--- config.mk ---
export PLATFORM = ihp-sg13g2
export DESIGN_NAME = regfile_wb_scheduler
export DESIGN_NICKNAME = d
export VERILOG_FILES = /design/src/rtl/regfile_pkg.sv /design/src/rtl/regfile_wb_scheduler_wb_fifo.sv /design/src/rtl/regfile_wb_scheduler.sv
export SDC_FILE = /design/constraint.sdc
export NUM_CORES = 1
export LEC_CHECK = 0
export ABC_CLOCK_PERIOD_IN_PS = 1250
export BUFFER_PORTS_ARGS = -buffer_cell sg13g2_buf_2
export CORE_MARGIN = 24
export CORE_UTILIZATION = 48
export CTS_BUF_LIST = sg13g2_buf_8
export DETAILED_ROUTE_END_ITERATION = 10
export PLACE_DENSITY_LB_ADDON = 0.3
export SYNTH_ARGS = -nofsm -noshare
export SYNTH_HDL_FRONTEND = slang
export SYNTH_SLANG_ARGS = --single-unit
--- constraint.sdc ---
create_clock -name clock -period 1.25 [get_ports clock]
set_clock_uncertainty 0.2 [all_clocks]
set_input_delay 0.125 -clock clock [delete_from_list [all_inputs] [get_ports clock]]
set_output_delay 0.125 -clock clock [all_outputs]
set_load 0.02 [all_outputs]
--- src/rtl/regfile_pkg.sv ---
// Shared types for the Y86 register-file writeback scheduler: widths, the
// "no register" ID, the buffered writeback entry and the scheduler states.
package regfile_pkg;

  localparam int REG_W  = 4;
  localparam int DATA_W = 64;
  localparam logic [REG_W-1:0] RNONE = 4'hF;

  typedef struct packed {
    logic [REG_W-1:0]  dstE;
    logic [DATA_W-1:0] valE;
    logic [REG_W-1:0]  dstM;
    logic [DATA_W-1:0] valM;
  } wb_entry_t;

  typedef enum logic [1:0] {
    IDLE    = 2'd0,
    WRITE_E = 2'd1,
    WRITE_M = 2'd2
  } sched_state_t;

  // The E half is dropped when it targets nothing or collides with M (popq %rsp).
  function automatic logic writesE(input wb_entry_t e);
    return (e.dstE != RNONE) && (e.dstE != e.dstM);
  endfunction

endpackage

--- src/rtl/regfile_wb_scheduler_wb_fifo.sv ---
// In-order FIFO of writeback entries; exposes the head plus every slot in
// oldest-first order so the scheduler can search pending writes.
module wb_fifo
  import regfile_pkg::*;
#(
  parameter int DEPTH = 2,
  parameter int CNT_W = $clog2(DEPTH + 1)
) (
  input  logic             clock,
  input  logic             reset,
  input  logic             push,
  input  wb_entry_t        pushEntry,
  input  logic             pop,
  output logic [CNT_W-1:0] count,
  output wb_entry_t        head,
  output wb_entry_t        ordered [DEPTH]
);

  localparam int PTR_W = $clog2(DEPTH);

  wb_entry_t        mem [DEPTH];
  logic [PTR_W-1:0] rdPtr;
  logic [PTR_W-1:0] wrPtr;

  always_ff @(posedge clock or negedge reset) begin
    if (!reset) begin
      rdPtr <= '0;
      wrPtr <= '0;
      count <= '0;
    end else begin
      if (push) wrPtr <= wrPtr + 1'b1;
      if (pop)  rdPtr <= rdPtr + 1'b1;
      if (push && !pop)      count <= count + 1'b1;
      else if (!push && pop) count <= count - 1'b1;
    end
  end

  // Payload storage carries no reset; occupancy is tracked by the pointers.
  always_ff @(posedge clock) begin
    if (push) mem[wrPtr] <= pushEntry;
  end

  always_comb begin
    for (int i = 0; i < DEPTH; i++) begin
      ordered[i] = mem[rdPtr + PTR_W'(i)];
    end
  end

  assign head = mem[rdPtr];

endmodule

--- src/rtl/regfile_wb_scheduler.sv ---
// Serialises buffered E/M writebacks onto the single register-file write port.
// Optional macro RF_BYPASS_EN forwards pending writes to the decode read ports.
module regfile_wb_scheduler
  import regfile_pkg::*;
#(
  parameter int DEPTH = 2
) (
  input  logic              clock,
  input  logic              reset,
  input  logic              in_valid,
  output logic              in_ready,
  input  logic [REG_W-1:0]  in_dstE,
  input  logic [DATA_W-1:0] in_valE,
  input  logic [REG_W-1:0]  in_dstM,
  input  logic [DATA_W-1:0] in_valM,
  output logic              rf_we,
  output logic [REG_W-1:0]  rf_waddr,
  output logic [DATA_W-1:0] rf_wdata,
  output logic              busy,
  input  logic [REG_W-1:0]  srcA,
  input  logic [REG_W-1:0]  srcB,
  input  logic [DATA_W-1:0] rfA,
  input  logic [DATA_W-1:0] rfB,
  output logic [DATA_W-1:0] valA,
  output logic [DATA_W-1:0] valB
);

  localparam int CNT_W = $clog2(DEPTH + 1);
  localparam logic [CNT_W-1:0] DEPTH_C = CNT_W'(DEPTH);

  sched_state_t     state;
  wb_entry_t        inEntry;
  wb_entry_t        head;
  wb_entry_t        ordered [DEPTH];
  logic [CNT_W-1:0] count;
  logic             push;
  logic             pop;
  logic             moreAfter;

  assign inEntry   = '{dstE: in_dstE, valE: in_valE, dstM: in_dstM, valM: in_valM};
  assign in_ready  = (count < DEPTH_C);
  assign push      = in_valid && in_ready;
  assign pop       = ((state == WRITE_E) && (head.dstM == RNONE)) || (state == WRITE_M);
  // Counting the same-edge push keeps back-to-back entries free of an IDLE bubble.
  assign moreAfter = (count > CNT_W'(1)) || push;
  assign busy      = (state != IDLE) || (count != '0);

  wb_fifo #(.DEPTH(DEPTH), .CNT_W(CNT_W)) fifo (
    .clock     (clock),
    .reset     (reset),
    .push      (push),
    .pushEntry (inEntry),
    .pop       (pop),
    .count     (count),
    .head      (head),
    .ordered   (ordered)
  );

  always_ff @(posedge clock or negedge reset) begin
    if (!reset) begin
      state <= IDLE;
    end else begin
      case (state)
        IDLE:    if (count != '0) state <= WRITE_E;
        WRITE_E: begin
          if (head.dstM != RNONE) state <= WRITE_M;
          else                    state <= moreAfter ? WRITE_E : IDLE;
        end
        WRITE_M: state <= moreAfter ? WRITE_E : IDLE;
        default: state <= IDLE;
      endcase
    end
  end

  always_comb begin
    rf_we    = 1'b0;
    rf_waddr = RNONE;
    rf_wdata = '0;
    case (state)
      WRITE_E: begin
        rf_we    = writesE(head);
        rf_waddr = head.dstE;
        rf_wdata = head.valE;
      end
      WRITE_M: begin
        rf_we    = 1'b1;
        rf_waddr = head.dstM;
        rf_wdata = head.valM;
      end
      default: ;
    endcase
  end

`ifdef RF_BYPASS_EN
  // Walk oldest to youngest so younger writes, and M within an entry, win.
  // The head's E half is already committed once the FSM sits in WRITE_M.
  always_comb begin
    valA = rfA;
    valB = rfB;
    for (int i = 0; i < DEPTH; i++) begin
      if (CNT_W'(i) < count) begin
        if (writesE(ordered[i]) && !((i == 0) && (state == WRITE_M))) begin
          if (ordered[i].dstE == srcA) valA = ordered[i].valE;
          if (ordered[i].dstE == srcB) valB = ordered[i].valE;
        end
        if (ordered[i].dstM != RNONE) begin
          if (ordered[i].dstM == srcA) valA = ordered[i].valM;
          if (ordered[i].dstM == srcB) valB = ordered[i].valM;
        end
      end
    end
  end
`else
  logic unusedBypass;

  assign valA = rfA;
  assign valB = rfB;

  always_comb begin
    unusedBypass = ^{srcA, srcB};
    for (int i = 0; i < DEPTH; i++) begin
      unusedBypass = unusedBypass ^ (^ordered[i]);
    end
  end
`endif

endmodule

--- ihp-sg13g2_excerpts/config.mk ---
# Excerpt of ihp-sg13g2/config.mk
# A value set with ?= is a default, which the design's own settings replace.
export DONT_USE_CELLS += \
sg13g2_lgcp_1 \
sg13g2_sighold \
sg13g2_slgcp_1 \
sg13g2_dfrbp_2
export IO_PLACER_V ?= Metal2
export IO_PLACER_H ?= Metal3
export MIN_ROUTING_LAYER    ?= Metal2
export MAX_ROUTING_LAYER    ?= Metal5
--- ihp-sg13g2_excerpts/tech.lef ---
# Excerpt of ihp-sg13g2/lef/sg13g2_tech.lef
LAYER Metal2
  TYPE ROUTING ;
  DIRECTION VERTICAL ;
  PITCH 0.48 ;
  WIDTH 0.20 ;
END Metal2
LAYER Metal3
  TYPE ROUTING ;
  DIRECTION HORIZONTAL ;
  PITCH 0.42 ;
  WIDTH 0.20 ;
END Metal3
LAYER Metal4
  TYPE ROUTING ;
  DIRECTION VERTICAL ;
  PITCH 0.48 ;
  WIDTH 0.20 ;
END Metal4
LAYER Metal5
  TYPE ROUTING ;
  DIRECTION HORIZONTAL ;
  PITCH 0.42 ;
  WIDTH 0.20 ;
END Metal5
# Excerpt of ihp-sg13g2/lef/sg13g2_stdcell.lef
SITE CoreSite
  CLASS CORE ;
  SIZE 0.48 BY 3.78 ;
END CoreSite
--- ihp-sg13g2_excerpts/setRC.tcl ---
# Excerpt of ihp-sg13g2/setRC.tcl
# kohm/um and pF/um, for estimates until the routed wires are extracted.
set_layer_rc -layer Metal2 -resistance 2.53519E-03 -capacitance 1.69121E-04
set_layer_rc -layer Metal3 -resistance 1.54329E-03 -capacitance 1.82832E-04
set_layer_rc -layer Metal4 -resistance 6.31424E-04 -capacitance 1.66454E-04
set_layer_rc -layer Metal5 -resistance 6.84051E-04 -capacitance 8.57431E-05
set_wire_rc -signal -resistance 2.07259E-03 -capacitance 1.73072E-04
set_wire_rc -clock -resistance 2.48603E-03 -capacitance 1.44812E-04
--- ihp-sg13g2_excerpts/cells.lib ---
/* Excerpt of the cell library that the flow read, with its values unchanged. It holds, for a
   selection of cell families, the type with the most instances after synthesis of the first run.
   Some cells of the worst setup path after layout of the first run are included. Some of that
   path's arcs have their delay table, in full. The other tables are samples, cut to their first
   index points. Everything else is left out. */
/* ihp-sg13g2/lib/sg13g2_stdcell_typ_1p20V_25C.lib */
library (sg13g2_stdcell_typ_1p20V_25C) {
  delay_model : table_lookup;
  capacitive_load_unit (1,pf);
  leakage_power_unit : "1pW";
  time_unit : "1ns";
  voltage_unit : "1V";
  nom_temperature : 25;
  nom_voltage : 1.2;
  operating_conditions (sg13g2_stdcell_typ_1p20V_25C) {
    process : 1;
    temperature : 25;
    voltage : 1.2;
  }
  power_lut_template (POWER_7x7ds1) {
    variable_1 : input_transition_time;
    variable_2 : total_output_net_capacitance;
  }
  lu_table_template (TIMING_DELAY_7x7ds1) {
    variable_1 : input_net_transition;
    variable_2 : total_output_net_capacitance;
  }
  power_lut_template (passive_POWER_7x1ds1) {
    variable_1 : input_transition_time;
  }
  cell (sg13g2_buf_1) {
    area : 7.2576;
    cell_leakage_power : 110.317;
    pin (X) {
      direction : "output";
      function : "A";
    }
    pin (A) {
      direction : "input";
      capacitance : 0.00226339;
    }
  }
  cell (sg13g2_dfrbpq_1) {
    area : 48.9888;
    cell_leakage_power : 510.516;
    pin (Q) {
      direction : "output";
      function : "IQ";
    }
    pin (CLK) {
      direction : "input";
      capacitance : 0.00276968;
      internal_power () {
        rise_power (passive_POWER_7x1ds1) {
          index_1 ("0.0186, 0.0966");
          values ( \
            "0.0110468, 0.0106605" \
          );
        }
      }
    }
    pin (D) {
      direction : "input";
      capacitance : 0.00141962;
    }
    pin (RESET_B) {
      direction : "input";
      capacitance : 0.00508666;
    }
    ff (IQ,IQN) {
      clear : "RESET_B'";
      clocked_on : "CLK";
      next_state : "D";
    }
  }
  cell (sg13g2_dfrbpq_2) {
    area : 50.8032;
    pin (Q) {
      direction : "output";
      function : "IQ";
      timing () {
        related_pin : "CLK";
        timing_sense : non_unate;
        timing_type : rising_edge;
        cell_rise (TIMING_DELAY_7x7ds1) {
          index_1 ("0.0186, 0.0966, 0.174, 0.3294, 0.6408, 1.263, 2.5074");
          index_2 ("0.001, 0.0468, 0.078, 0.1296, 0.216, 0.36, 0.6");
          values ( \
            "0.167479, 0.239245, 0.282804, 0.354412, 0.474129, 0.673521, 1.006", \
            "0.205028, 0.276785, 0.320311, 0.392013, 0.511729, 0.711206, 1.04357", \
            "0.230715, 0.302456, 0.345941, 0.417511, 0.537241, 0.736556, 1.0695", \
            "0.269105, 0.340814, 0.384362, 0.455974, 0.575667, 0.774967, 1.10725", \
            "0.3243, 0.396061, 0.439583, 0.511148, 0.630938, 0.830225, 1.16242", \
            "0.400433, 0.47233, 0.515871, 0.587529, 0.707205, 0.906748, 1.23883", \
            "0.502744, 0.575123, 0.618683, 0.690349, 0.810033, 1.00941, 1.34157" \
          );
        }
      }
    }
    pin (CLK) {
      direction : "input";
      capacitance : 0.00277906;
    }
    pin (D) {
      direction : "input";
      capacitance : 0.00142328;
    }
    pin (RESET_B) {
      direction : "input";
      capacitance : 0.00513072;
    }
    ff (IQ,IQN) {
      clear : "RESET_B'";
      clocked_on : "CLK";
      next_state : "D";
    }
  }
  cell (sg13g2_mux2_1) {
    area : 18.144;
    cell_leakage_power : 246.339;
    pin (X) {
      direction : "output";
      function : "(!S*A0)+(S*A1)";
      internal_power () {
        related_pin : "S";
        rise_power (POWER_7x7ds1) {
          index_1 ("0.0186, 0.0966");
          index_2 ("0.001, 0.0234, 0.039");
          values ( \
            "0.00907677, 0.00945737, 0.00948487", \
            "0.00898543, 0.00934673, 0.00940513" \
          );
        }
      }
    }
    pin (A0) {
      direction : "input";
      capacitance : 0.00278055;
    }
    pin (A1) {
      direction : "input";
      capacitance : 0.00288461;
    }
    pin (S) {
      direction : "input";
      capacitance : 0.00505031;
    }
  }
  cell (sg13g2_nor4_2) {
    area : 21.7728;
    pin (Y) {
      direction : "output";
      function : "!(A+B+C+D)";
      timing () {
        related_pin : "D";
        timing_sense : negative_unate;
        timing_type : combinational;
        cell_rise (TIMING_DELAY_7x7ds1) {
          index_1 ("0.0186, 0.0966, 0.174, 0.3294, 0.6408, 1.263, 2.5074");
          index_2 ("0.001, 0.0468, 0.078, 0.1296, 0.216, 0.36, 0.6");
          values ( \
            "0.0622659, 0.339914, 0.524625, 0.829638, 1.33947, 2.18925, 3.60652", \
            "0.0865372, 0.365531, 0.550956, 0.856861, 1.36738, 2.21835, 3.6346", \
            "0.10441, 0.392836, 0.578081, 0.88404, 1.39485, 2.24543, 3.66182", \
            "0.129409, 0.45039, 0.636735, 0.941819, 1.453, 2.30386, 3.72115", \
            "0.166101, 0.55329, 0.753328, 1.06395, 1.57442, 2.42375, 3.84058", \
            "0.220015, 0.705173, 0.942359, 1.28658, 1.81679, 2.66525, 4.07752", \
            "0.301002, 0.919793, 1.21571, 1.63282, 2.23821, 3.14494, 4.57077" \
          );
        }
      }
    }
    pin (A) {
      direction : "input";
      capacitance : 0.00575888;
    }
    pin (B) {
      direction : "input";
      capacitance : 0.00571716;
    }
    pin (C) {
      direction : "input";
      capacitance : 0.00567206;
    }
    pin (D) {
      direction : "input";
      capacitance : 0.00553397;
    }
  }
  cell (sg13g2_o21ai_1) {
    area : 9.072;
    cell_leakage_power : 126.64;
    pin (Y) {
      direction : "output";
      function : "!((A1+A2)*B1)";
    }
    pin (A1) {
      direction : "input";
      capacitance : 0.00337155;
    }
    pin (A2) {
      direction : "input";
      capacitance : 0.0033406;
    }
    pin (B1) {
      direction : "input";
      capacitance : 0.00320963;
    }
  }
}
* Word-level counts from Yosys, hierarchy flattened
Memory sizes are Yosys's and may differ from the RTL's.
Cells that the tools add are included.
** Word-level totals
- Bits in registers :: 6
- Memory bits (writable) :: 272
- Output and inout bits :: 199
- Memories kept :: 1
** Memory list
- fifo.mem :: words 2, bits a word 136, rd ports 1, clocked after Yosys merged registers in 0, write ports 1, RTL line regfile_wb_scheduler_wb_fifo.sv:21 : wb_entry_t mem [DEPTH];
** Operators by class
- $add $sub $neg :: 4
- Magnitude comparators :: 2
- Eq/ne operators :: 7
- Muxes and demuxes :: 11
- Reduce and logical (&&, ||, !) cells :: 14
** Operators with widths (count)
- 64-bit one-hot mux with 2 select lines :: 1
- 2-bit 2-to-1 mux :: 4
- 4-bit inequality test (second input constant) :: 2
- 4-bit one-hot mux with 2 select lines :: 1
- 2-bit one-hot mux with 3 select lines :: 1
- 2-bit nonzero test :: 3
- 1-bit logical AND :: 5
- 4-bit == test (second input constant) :: 1
- 4-bit inequality test :: 1
- 1-bit logical OR :: 3
- 1-bit 2-to-1 mux :: 3
- 1-bit adder (second input constant) :: 2
- 2-bit by 1-bit adder with 2-bit output (second input constant) :: 1
- 2-bit by 1-bit == test with 1-bit output (second input constant) :: 1
- 2-bit == test (second input constant) :: 1
- 2-bit by 1-bit > comparator with 1-bit output (second input constant) :: 1
- 1-bit logical NOT :: 2
- 2-bit logical NOT :: 1
- 2-bit < comparator (second input constant) :: 1
- 2-bit inequality test (second input constant) :: 1
- 1-bit one-hot mux with 2 select lines :: 1
- 2-bit by 1-bit subtractor with 2-bit output (second input constant) :: 1

* Depth between registers and ports, before layout
Gate-level depths: netlist of the first run.
An unclocked memory read counts as a cell.
- Depth after elaboration :: 7
- Depth in mapped cells :: 7
- Depth with buffers taken out :: 4

* Hierarchy
From an unflattened synthesis of the first run, not the netlist that was laid out.
** Second synthesis, totals
- Cells, all modules :: 1339
- Area total of the unflattened synthesis :: 28423.6 um^2
** By module, submodules not included
- wb_fifo :: instances 1, cells each 1029, area an instance 25564.9 um^2, seq. area each 13520.9 um^2
- regfile_wb_scheduler :: instances 1, cells each 310, area an instance 2858.7 um^2, seq. area each 98.0 um^2

* Worst setup path before layout of the first run
Ideal clock, no wire load.
- Kind :: reg2out
- Start point :: reg fifo.rdPtr
- End point :: out rf_we
- Arrival time :: 0.925 ns
- Required time :: 0.925 ns
- Path slack :: 0.000 ns
- Cell stages (with the launch flop) :: 7
- Path buffers :: 2
- Path through :: dfrbpq_1 > buf_2 > buf_4 > mux2_1 > xor2_1 > nor4_1 > o21ai_1
** Between the ends
- Cells in the longest elaborated chain, start to end :: 4
- Elaborated cells between the ends (all ways) :: 5
- Those cells by class :: 2 x eq/ne; 1 x mux; 1 x reduce/logical; 1 x memory
** RTL lines
- from (decl) :: RTL line regfile_wb_scheduler_wb_fifo.sv:22 : logic [PTR_W-1:0] rdPtr;
- from (signal assigned) :: RTL line regfile_wb_scheduler_wb_fifo.sv:32 : if (pop) rdPtr <= rdPtr + 1'b1;
- memory read 2 x 136 bit *
- 4-bit inequality test :: RTL line regfile_pkg.sv:24 : return (e.dstE != RNONE) && (e.dstE != e.dstM);
- 1-bit logical AND * :: RTL line regfile_pkg.sv:24
- 1-bit one-hot mux with 2 select lines * :: RTL line regfile_wb_scheduler.sv:79 : case (state)
- to (decl) :: RTL line regfile_wb_scheduler.sv:16 : output logic rf_we,
Every way passes the cells marked *; elsewhere a longest branch is shown, timed or not.

* Worst setup path in the final report of the first run
Same ends and word-level chain as after synthesis.

* The excerpt's cells in the synthesized netlist of the first run
** Cells by type
- mux2_1 :: count 341, area of all instances 6187.1 um^2
- dfrbpq_1 :: count 278, area of all instances 13618.9 um^2
- buf_1 :: count 144, area of all instances 1045.1 um^2
- o21ai_1 :: count 129, area of all instances 1170.3 um^2
- types not in the excerpt (25) :: count 247, area of all instances 2690.7 um^2
- total :: count 1139, area of all instances 24712.1 um^2

* Cell delays on the worst setup path of the routed design of the first run
With extracted wires. A load is pins plus wire; the timer also models wire resistance, so a delay can differ from the table's value at that load.
** Start of the path
- Kind :: reg2out
- Launch clock arrival :: 0.2777 ns
** Arc by arc
- dfrbpq_2 :: timing arc CLK to Q, edge in and out rise to rise, wire delay to the input 0.0000 ns, slew at the input 0.0327 ns, fanout 3, load capacitance 0.0194 pF, cell delay 0.2030 ns, output arrival 0.4806 ns
- buf_1 :: timing arc A to X, edge in and out rise to rise, wire delay to the input 0.0002 ns, slew at the input 0.0517 ns, fanout 2, load capacitance 0.0177 pF, cell delay 0.1127 ns, output arrival 0.5935 ns
- mux2_1 :: timing arc S to X, edge in and out rise to fall, wire delay to the input 0.0004 ns, slew at the input 0.0800 ns, fanout 2, load capacitance 0.0149 pF, cell delay 0.2057 ns, output arrival 0.7996 ns
- xor2_1 :: timing arc B to X, edge in and out fall to fall, wire delay to the input 0.0003 ns, slew at the input 0.0697 ns, fanout 1, load capacitance 0.0100 pF, cell delay 0.1262 ns, output arrival 0.9260 ns
- nor4_2 :: timing arc D to Y, edge in and out fall to rise, wire delay to the input 0.0002 ns, slew at the input 0.0822 ns, fanout 1, load capacitance 0.0081 pF, cell delay 0.1255 ns, output arrival 1.0516 ns
- o21ai_1 :: timing arc A2 to Y, edge in and out rise to fall, wire delay to the input 0.0001 ns, slew at the input 0.1319 ns, fanout 1, load capacitance 0.0138 pF, cell delay 0.1330 ns, output arrival 1.1847 ns
- buf_2 :: timing arc A to X, edge in and out fall to fall, wire delay to the input 0.0003 ns, slew at the input 0.0994 ns, fanout 1, load capacitance 0.0241 pF, cell delay 0.1296 ns, output arrival 1.3146 ns
** At the end point
- Arrival time :: 1.3151 ns
- Required time :: 0.9250 ns
- Path slack :: -0.3901 ns

==> impl_metrics.tcl, run 1 <==
set metrics [dict create \
    yosysWarnings 1 \
    wl_per_cell_um 28.2 \
    clock-sinks 278 \
    metal4WireLength_um 808 \
    reg2reg_setup_slack_ns 0 \
    setup_viol 69 \
    area_growth_pct 36.0 \
    fp.dieW_um 275 \
    numCtsBuffers 44 \
    gr-total-overflow 0 \
    failed_checks "setup timing" \
    post-dp-hpwl_mm 37.0 \
    hold_viol_final 0 \
    vias_per_cell 5.31 \
    ys_ff_latch 278 \
    clk_pin_slew_worst_paths_ns 0.03 \
    fill_cells 2219 \
    rows 59 \
    holdWs_ns 0.0350 \
    register_area_um2 13600 \
    cts_tree "done" \
    multi_input_area_um2 9100 \
    setup_ws_ns -0.390 \
    crit_slowest_cell "mux2_1" \
    hp-start "in_valid" \
    synthTopCellsByArea "dfrbpq_1 55%, mux2_1 25%, o21ai_1 4.7%, buf_1 4.2%, nand2b_1 2.4%" \
    ff2ff_path_depth 7 \
    tap_cells 0 \
    nets 2057 \
    synth.top_cell.area_share 0.551 \
    worstPathCellList "buf_1 -> mux2_1 -> xor2_1 -> nor4_2 -> o21ai_1 -> buf_2" \
    peakVddDrop_mv 14.8 \
    start_util 0.489 \
    avgSynthCellArea_um2 21.7 \
    slew_headroom 0.925 \
    drive_gt1_frac 0.233 \
    syn-cell-area_um2 24700 \
    whs_path_depth 4 \
    p_int_mw 28.4 \
    dr_total_vias 9495 \
    cpLargestDelayFamily "buffers and inverters" \
    critPathMaxStageDelay_ns 0.21 \
    switching_share 0.244 \
    fp.coreArea_um2 50500 \
    io_buffers 209 \
    worst-slew-pin-transition_ns 0.188 \
    drc 0 \
    root_buffer "buf_8" \
    cts.htree.levels 3 \
    worstPathArrival_ns 1.32 \
    p_leak_nw 1380 \
    placed_area_um2 28500 \
    io-pin-count 474 \
    post-route-period-util 1.31 \
    critPathRequiredTime_ns 0.93 \
    dieArea_um2 75600 \
    crit_type "reg -> out" \
    drt_iter0_drc 420 \
    place.gp.congestion 0.532 \
    rr_endpoint "fifo.mem[0][133]$_DFFE_PP_" \
    slew_violations 0 \
    yosysUniqueCellTypes 29 \
    routed_wl_mm 50.4 \
    finalCriticalPeriod_ns 1.64 \
    fin_area_um2 33600 \
    grt_pass1_wl_mm 75.2 \
    worst-path-max-fanout 3 \
    rsz0062_at_grt "yes" \
    p_sw_mw 9.19 \
    holdPathEnd "fifo.count[1]$_DFFE_PN0P_" \
    path_buf_inv 2 \
    clkLatencyLatePin_ns 0.28 \
    yosys.area.top_type "dfrbpq_1" \
    ys_seq_area_frac 0.551 \
    antenna_found_initial 0 \
    hold_class "in -> reg" \
    drv_fanout 0 \
    first_global_vias 10600 \
    first_pass_iters 4 \
    synthCells 1139 \
    cap_violations 0 \
    power_frac_seq 0.509 \
    metal2Wirelength_mm 28.1 \
    worstSetupStartpointType "flop" \
    antenna_left 0 \
    pwr-share-clk 0.135 \
    grt_max_degree 9 \
    die_height_um 275 \
    clockBufferDepth 3 \
    r2r-start "fifo.count[1]$_DFFE_PN0P_" \
    end_kind "output port" \
    grt_use_total 0.0840 \
    status "finished, violations left" \
    fmax_mhz 610 \
    combPwrFrac 0.356 \
    diodes 0 \
    route.metal3.wl_mm 21.5 \
    p_per_area_nw_per_um2 1120 \
]
[placed cells by master (no fill, tap or decap), types with 3 or more instances in the layout]
master	count
a21oi_2	7
and2_1	4
buf_1	53
buf_16	32
buf_2	234
buf_4	22
buf_8	100
dfrbpq_1	276
dlygate4sd3_1	137
inv_1	4
mux2_1	341
nand2_1	58
nand2_2	8
nand2b_1	65
nand4_1	4
nor2_1	3
nor2b_2	5
o21ai_1	129
tiehi	272
xnor2_1	7
xor2_1	3
[cell usage after synthesis]
master and n:
a21o_1 1, a21oi_1 9, a221oi_1 1, a22oi_1 2
and2_1 4, and3_1 1, and4_1 2, buf_1 144
buf_16 5, buf_2 25, buf_4 13, buf_8 16
dfrbpq_1 278, inv_1 4, mux2_1 341, nand2_1 66
nand2b_1 66, nand3_1 2, nand4_1 4, nor2_1 5
nor2b_1 3, nor2b_2 2, nor4_1 2, o21ai_1 129
or2_1 1, or4_1 2, tiehi 1, xnor2_1 7
xor2_1 3
[layer usage]
metal | track usage | up-vias | part of all wire
Metal1 | - | 5068 | -
Metal2 | 0.207 | 4288 | 0.56
Metal3 | 0.132 | 139 | 0.43
Metal4 | 0.00400 | 0 | 0.016
Metal5 | 0 | - | 0
[worst register-to-register path, stage by stage (launching register included)]
cell and delay, ns:
dfrbpq_2 0.19, nor2b_2 0.06, nor2b_2 0.15, buf_2 0.11
buf_8 0.09, buf_16 0.09, buf_1 0.07, mux2_1 0.16
[timing repair]
action	4_1_cts	5_1_grt
gates resized for setup	102	65
endpoints found under the setup margin	150	327
hold endpoints to repair	280	0
gates cloned	0	0
hold buffers	138	0
setup buffers	11	30
pin swaps	16	13
[through the flow]
stage / setup WS [ns] / TNS [ns] / cells / total power [mW] / utilization
after global routing: -0.464 / -28.28 / 1787 / 39.5 / 0.665
after global placement: -0.0795 / -4.66 / 1561 / 30.3 / 0.564
after detailed placement: -0.132 / -10.85 / 1561 / 30.6 / 0.564
after floorplan: 0.000323 / 0 / 1410 / 26.7 / -
final: -0.390 / -18.92 / 1787 / 37.6 / 0.665
after CTS: -0.392 / -29.38 / 1760 / 37.4 / 0.650
[cell type report]
class,count,share of cell area
multi-input combinational,653,0.271
clock inverter,2,0.000324
sequential,278,0.405
tie,272,0.0587
timing repair buffer,529,0.230
inverter,4,0.000756
clock buffer,49,0.0344
[logic make-up (layout without fill, tap and decap cells)]
family	Yosys count	after routing	share of synthesized area
mux	341	341	0.250
flops	278	278	0.551
buf+inv	207	584	0.0844
other cells	1	272	0.000294
xor+xnor	10	10	0.00587
compound gates	142	142	0.0526
simple gates	160	160	0.0553
[power by group through the flow]
stage / Clock, mW / Sequential, mW / Combinational (mW)
floorplan: 0 / 18.7 / 7.98
global placement: 0 / 19.1 / 11.2
detailed placement: 0 / 19.3 / 11.3
CTS: 5.20 / 19.2 / 13.0
global route: 5.53 / 19.5 / 14.4
finish: 5.10 / 19.2 / 13.4
[sequential cells by signal (all words and copies together), names as in the netlist]
signal	count
fifo.mem	272
fifo.count	2
state	2
fifo.rdPtr	1
fifo.wrPtr	1
[worst max-delay path by stage]
stage                            from  endpoint  slack, ns  cells past startpoint
2_1_floorplan  fifo.rdPtr$_DFFE_PN0P_     rf_we     0.0003                      6
3_3_place_gp   fifo.rdPtr$_DFFE_PN0P_     rf_we      -0.08                      6
3_5_place_dp   fifo.rdPtr$_DFFE_PN0P_     rf_we      -0.13                      6
4_1_cts        fifo.rdPtr$_DFFE_PN0P_     rf_we      -0.39                      6
5_1_grt        fifo.rdPtr$_DFFE_PN0P_     rf_we      -0.46                      6
6_report       fifo.rdPtr$_DFFE_PN0P_     rf_we      -0.39                      6
Note: power is estimated with default switching activity, not from simulation.
==> run 2: changes to the inputs <==
- CORE_UTILIZATION: 48 -> 50
- SYNTH_HIERARCHICAL: unset -> 1
==> impl_metrics.tcl, run 2 <==
set metrics [dict create \
    io_buffers 209 \
    slew_violations 0 \
    path_depth 7 \
    critPathRequiredTime_ns 0.93 \
    antenna_left 0 \
    routed_wl_mm 49.7 \
    avgSynthCellArea_um2 23.5 \
    drt_iter0_drc 392 \
    area_growth_pct 36.0 \
    largest_reg_flops 272 \
    final_cell_mix "408 x mux2_1, 274 x dfrbpq_1, 272 x tiehi" \
    final_common_cell "mux2_1" \
    root_buffer "buf_8" \
    wl_per_cell_um 29.4 \
    finalPower_mw 41.8 \
    numCtsBuffers 44 \
    dr_total_vias 8908 \
    slew_headroom 0.924 \
    rr_endpoint "fifo/count[1]$_DFFE_PN0P_" \
    crit_end "rf_we" \
    worst-path-max-fanout 8 \
    worstSetupStartpointType "flop" \
    rsz0062_at_grt "yes" \
    post-route-period-util 1.28 \
    start_util 0.509 \
    place_ws_ns -0.218 \
    drive_gt1_frac 0.246 \
    dieArea_um2 73400 \
    p_per_area_nw_per_um2 1230 \
    regMostFlops "fifo/mem" \
    first_global_vias 10000 \
    gr-total-overflow 0 \
    drc 0 \
    yosysWarnings 4 \
    status "finished, violations left" \
    cpLargestDelayFamily "buffers and inverters" \
    antenna_found_initial 0 \
    reg2reg_setup_slack_ns -0.16 \
    crit_type "reg -> out" \
    grt_use_total 0.0860 \
    worst-slew-pin-transition_ns 0.190 \
    finalCriticalPeriod_ns 1.60 \
    grt_max_degree 9 \
    clkLatencyLatePin_ns 0.28 \
    clockBufferDepth 3 \
    multi_input_area_um2 8530 \
    setup_ws_ns -0.353 \
    vias_per_cell 5.26 \
    hold_viol_final 0 \
    cp-startpoint "fifo/rdPtr$_DFFE_PN0P_" \
    tap_cells 0 \
    syn-cell-area_um2 24900 \
    setup_viol 246 \
    end_kind "output port" \
    clk_pin_slew_worst_paths_ns 0.03 \
    rows 58 \
    worstPathCellList "buf_8 -> mux2_1 -> buf_2 -> xor2_1 -> nor4_2 -> o21ai_1 -> buf_2" \
    first_pass_iters 5 \
    crit_slowest_cell "dfrbpq_2" \
    peakVddDrop_mv 15.2 \
    worstPathArrival_ns 1.28 \
    grt_pass1_wl_mm 73.1 \
    top_regs "fifo/mem x272, fifo/count x2, state x2" \
    fp.dieW_um 271 \
    fp.coreArea_um2 48800 \
    clock-sinks 278 \
    post-dp-hpwl_mm 36.1 \
    drv_fanout 0 \
    diodes 0 \
    cts.htree.levels 3 \
    synthCells 1056 \
    p_leak_nw 1290 \
    register_area_um2 13600 \
    failed_checks "setup timing" \
    place.gp.congestion 0.545 \
    hold_class "in -> out" \
    crit_top_cell "buf_2" \
    io-pin-count 474 \
    fmax_mhz 624 \
    cap_violations 0 \
    critPathMaxStageDelay_ns 0.19 \
    die_height_um 271 \
    nets 1963 \
    fill_cells 2018 \
    path_buf_inv 3 \
    cts_tree "done" \
    r2r-start "fifo/rdPtr$_DFFE_PN0P_" \
    ff2ff_path_depth 8 \
]
## run 2: cell types whose count changed in the layout (fill, tap and decap cells not counted), sizes merged, moves of 8 or more
cell and change:
o21ai -126, buf -20, nand2b -64, inv +69
nand2 -63, a22oi +67, a21oi -8, mux2 +67
## run 2: final cells by class
| type | instances | share of cell area |
|---|---|---|
| Clock buffer | 49 | 0.0342 |
| Inverter | 74 | 0.0125 |
| Timing Repair Buffer | 510 | 0.240 |
| Sequential cell | 278 | 0.403 |
| Clock inverter | 1 | 0.000215 |
| Tie cell | 272 | 0.0584 |
| Multi-Input combinational cell | 508 | 0.252 |
## run 2: where the power goes
| part | switching [mW] | internal (mW) |
|---|---|---|
| registers | 1.51 | 18.2 |
| logic | 6.14 | 10.8 |
| clock network | 2.19 | 2.89 |
| total | 9.83 | 31.9 |
## run 2: repair_timing
| action | CTS | global route |
|---|---|---|
| setup buffers | 16 | 17 |
| hold endpoints to repair | 280 | 2 |
| hold buffers | 138 | 1 |
| setup endpoints to repair | 77 | 245 |
| gates resized for setup | 95 | 79 |
| pin swaps | 10 | 14 |
## run 2: per-layer routing
layer / up-vias / global-route usage / wire (um)
Metal3: 139 / 0.136 / 21100
Metal1: 4785 / - / -
Metal5: - / 0 / 0
Metal4: 0 / 0.00441 / 1120
Metal2: 3984 / 0.211 / 27500
## run 2: worst min-delay path by stage
stage | cells after the start | slack (ns) | end | start
2_1_floorplan | 0 | 0.02 | fifo/count[0]$_DFFE_PN0P_ | reset
3_3_place_gp | 0 | 0.05 | valA[14] | rfA[14]
6_report | 0 | 0.05 | valA[14] | rfA[14]
3_5_place_dp | 0 | 0.05 | valA[14] | rfA[14]
4_1_cts | 0 | 0.05 | valA[14] | rfA[14]
5_1_grt | 0 | 0.05 | valA[25] | rfA[25]
## run 2: through the flow
step,cell area [um2],hold WS [ns],setup TNS [ns],util,cells
finish,33800,0.0500,-30.37,0.693,1692
global route,33800,0.0502,-38.07,0.693,1692
CTS,32800,0.0501,-29.27,0.671,1678
detailed placement,28400,0.0501,-8.57,0.582,1474
global placement,28400,0.0501,-8.08,0.582,1474
floorplan,26900,0.0220,-0.571,-,1327
==> run 3: changes to the inputs <==
- RECOVER_POWER: unset -> 100
==> impl_metrics.tcl, run 3 (synthesis gave the netlist of run 2 again) <==
set metrics [dict create \
    io_buffers 209 \
    start_util 0.509 \
    drc 0 \
    r2r-start "fifo/rdPtr$_DFFE_PN0P_" \
    area_growth_pct 35.9 \
    fill_cells 2025 \
    crit_slowest_cell "dfrbpq_2" \
    die_height_um 271 \
    routed_wl_mm 49.7 \
    place.gp.congestion 0.545 \
    peakVddDrop_mv 15.2 \
    holdPathEnd "valA[14]" \
    gr-total-overflow 0 \
    power_frac_seq 0.472 \
    dieArea_um2 73400 \
    setup_viol 338 \
    finalPower_mw 41.8 \
    worstPathCellList "buf_8 -> mux2_1 -> buf_2 -> xor2_1 -> nor4_2 -> o21ai_1 -> buf_2" \
    worstPathArrival_ns 1.27 \
    path_depth 7 \
    rows 58 \
    clkLatencyLatePin_ns 0.28 \
    fp.coreArea_um2 48800 \
    nets 1963 \
    cp-startpoint "fifo/rdPtr$_DFFE_PN0P_" \
    register_area_um2 13600 \
    cap_violations 0 \
    first_pass_iters 5 \
    pwr-share-clk 0.122 \
    ff2ff_path_depth 8 \
    whs_path_depth 0 \
    fp.dieW_um 271 \
    route.metal3.wl_mm 21.1 \
    diodes 0 \
    worstSetupStartpointType "flop" \
    fin_cells 1692 \
    setup_ws_ns -0.349 \
    grt_pass1_wl_mm 73.1 \
    status "finished, violations left" \
    cpLargestDelayFamily "buffers and inverters" \
    top_regs "fifo/mem x272, fifo/count x2, state x2" \
    p_sw_mw 9.85 \
    dr_total_vias 8925 \
    numCtsBuffers 44 \
    hold_class "in -> out" \
    fmax_mhz 625 \
    p_leak_nw 1290 \
    critPathMaxStageDelay_ns 0.19 \
    tap_cells 0 \
    worst-path-max-fanout 8 \
    multi_input_area_um2 8520 \
    post-route-period-util 1.28 \
    critPathRequiredTime_ns 0.93 \
    clockBufferDepth 3 \
    final_cell_mix "408 x mux2_1, 274 x dfrbpq_1, 272 x tiehi" \
    p_per_area_nw_per_um2 1240 \
    holdWs_ns 0.0500 \
    metal4WireLength_um 919 \
    io-pin-count 474 \
    drt_iter0_drc 403 \
    antenna_found_initial 0 \
    worst-slew-pin-transition_ns 0.199 \
    crit_top_cell "buf_2" \
    crit_type "reg -> out" \
    root_buffer "buf_8" \
    drv_fanout 0 \
    top_layer "Metal4" \
    rr_endpoint "fifo/count[1]$_DFFE_PN0P_" \
    antenna_left 0 \
    largest_reg_flops 272 \
    cts_tree "done" \
    combPwrFrac 0.406 \
    cts.htree.levels 3 \
    vias_per_cell 5.27 \
    rsz0062_at_grt "yes" \
    slew_violations 0 \
    final_common_cell "mux2_1" \
    p_int_mw 31.9 \
    wl_per_cell_um 29.4 \
    failed_checks "setup timing" \
    dp.cells 1474 \
    grt_use_total 0.0860 \
    slew_headroom 0.921 \
    grt_max_degree 9 \
    finalCriticalPeriod_ns 1.60 \
    clk_pin_slew_worst_paths_ns 0.03 \
    hp-start "rfA[14]" \
    end_kind "output port" \
    switching_share 0.236 \
    drive_gt1_frac 0.242 \
    path_buf_inv 3 \
    clock-sinks 278 \
    reg2reg_setup_slack_ns -0.17 \
    regMostFlops "fifo/mem" \
    post-dp-hpwl_mm 36.1 \
    metal2Wirelength_mm 27.6 \
    hold_viol_final 0 \
    first_global_vias 10000 \
]
## run 3: cell count changes in the layout (fill, tap and decap cells not counted)
cell	before	now
nand2_2	1	0
nand2_1	2	3
buf_1	29	33
buf_2	200	197
nor2b_1	1	2
buf_4	25	24
nor2b_2	4	3
## run 3: area by class of cell
class                   instances  share of cell area
clock inverters                 1            0.000215
multi-input cells             508               0.252
inverters                      74              0.0125
clock buffers                  49              0.0342
tie cells                     272              0.0584
flip-flops and latches        278               0.403
repair buffers                510               0.239
## run 3: worst reg2reg max path: stages, from the launching register on
cell	delay, ns
dfrbpq_2	0.19
buf_8	0.09
mux2_1	0.15
buf_1	0.07
nand4_1	0.14
o21ai_1	0.15
buf_2	0.12
a22oi_1	0.08
xnor2_1	0.10
## run 3: metal layers
metal / global-route usage / vias up
Metal5: 0 / -
Metal4: 0.00441 / 0
Metal3: 0.136 / 136
Metal2: 0.211 / 4001
Metal1: - / 4788
## run 3: per-stage QoR
stage	setup TNS, ns	instance area [um2]	setup slack [ns]	utilization
finish	-40.03	33800	-0.349	0.692
floorplan	-0.571	26900	-0.241	-
global placement	-8.08	28400	-0.199	0.582
detailed placement	-8.57	28400	-0.218	0.582
global route	-50.98	33800	-0.452	0.692
CTS	-29.27	32800	-0.374	0.671
## run 3: worst max path at each step
stage,slack [ns],end
global placement,-0.20,rf_wdata[24]
detailed placement,-0.22,rf_wdata[25]
global route,-0.45,rf_we
finish,-0.35,rf_we
CTS,-0.37,rf_wdata[42]
floorplan,-0.24,fifo/count[1]$_DFFE_PN0P_
## run 3: timing repair
action	CTS	global route
endpoints found under the hold margin	280	2
setup buffers	16	17
pin swaps	10	14
hold buffers	138	1
endpoints found under the setup margin	77	245
gates resized for setup	95	79
## run 3: power by group through the flow
stage / Sequential, mW / Combinational (mW) / Clock (mW)
2_1_floorplan: 19.3 / 10.5 / 0
3_3_place_gp: 19.7 / 13.4 / 0
3_5_place_dp: 19.8 / 13.5 / 0
4_1_cts: 19.7 / 15.4 / 5.18
5_1_grt: 20.1 / 18.1 / 5.52
6_report: 19.7 / 16.9 / 5.09
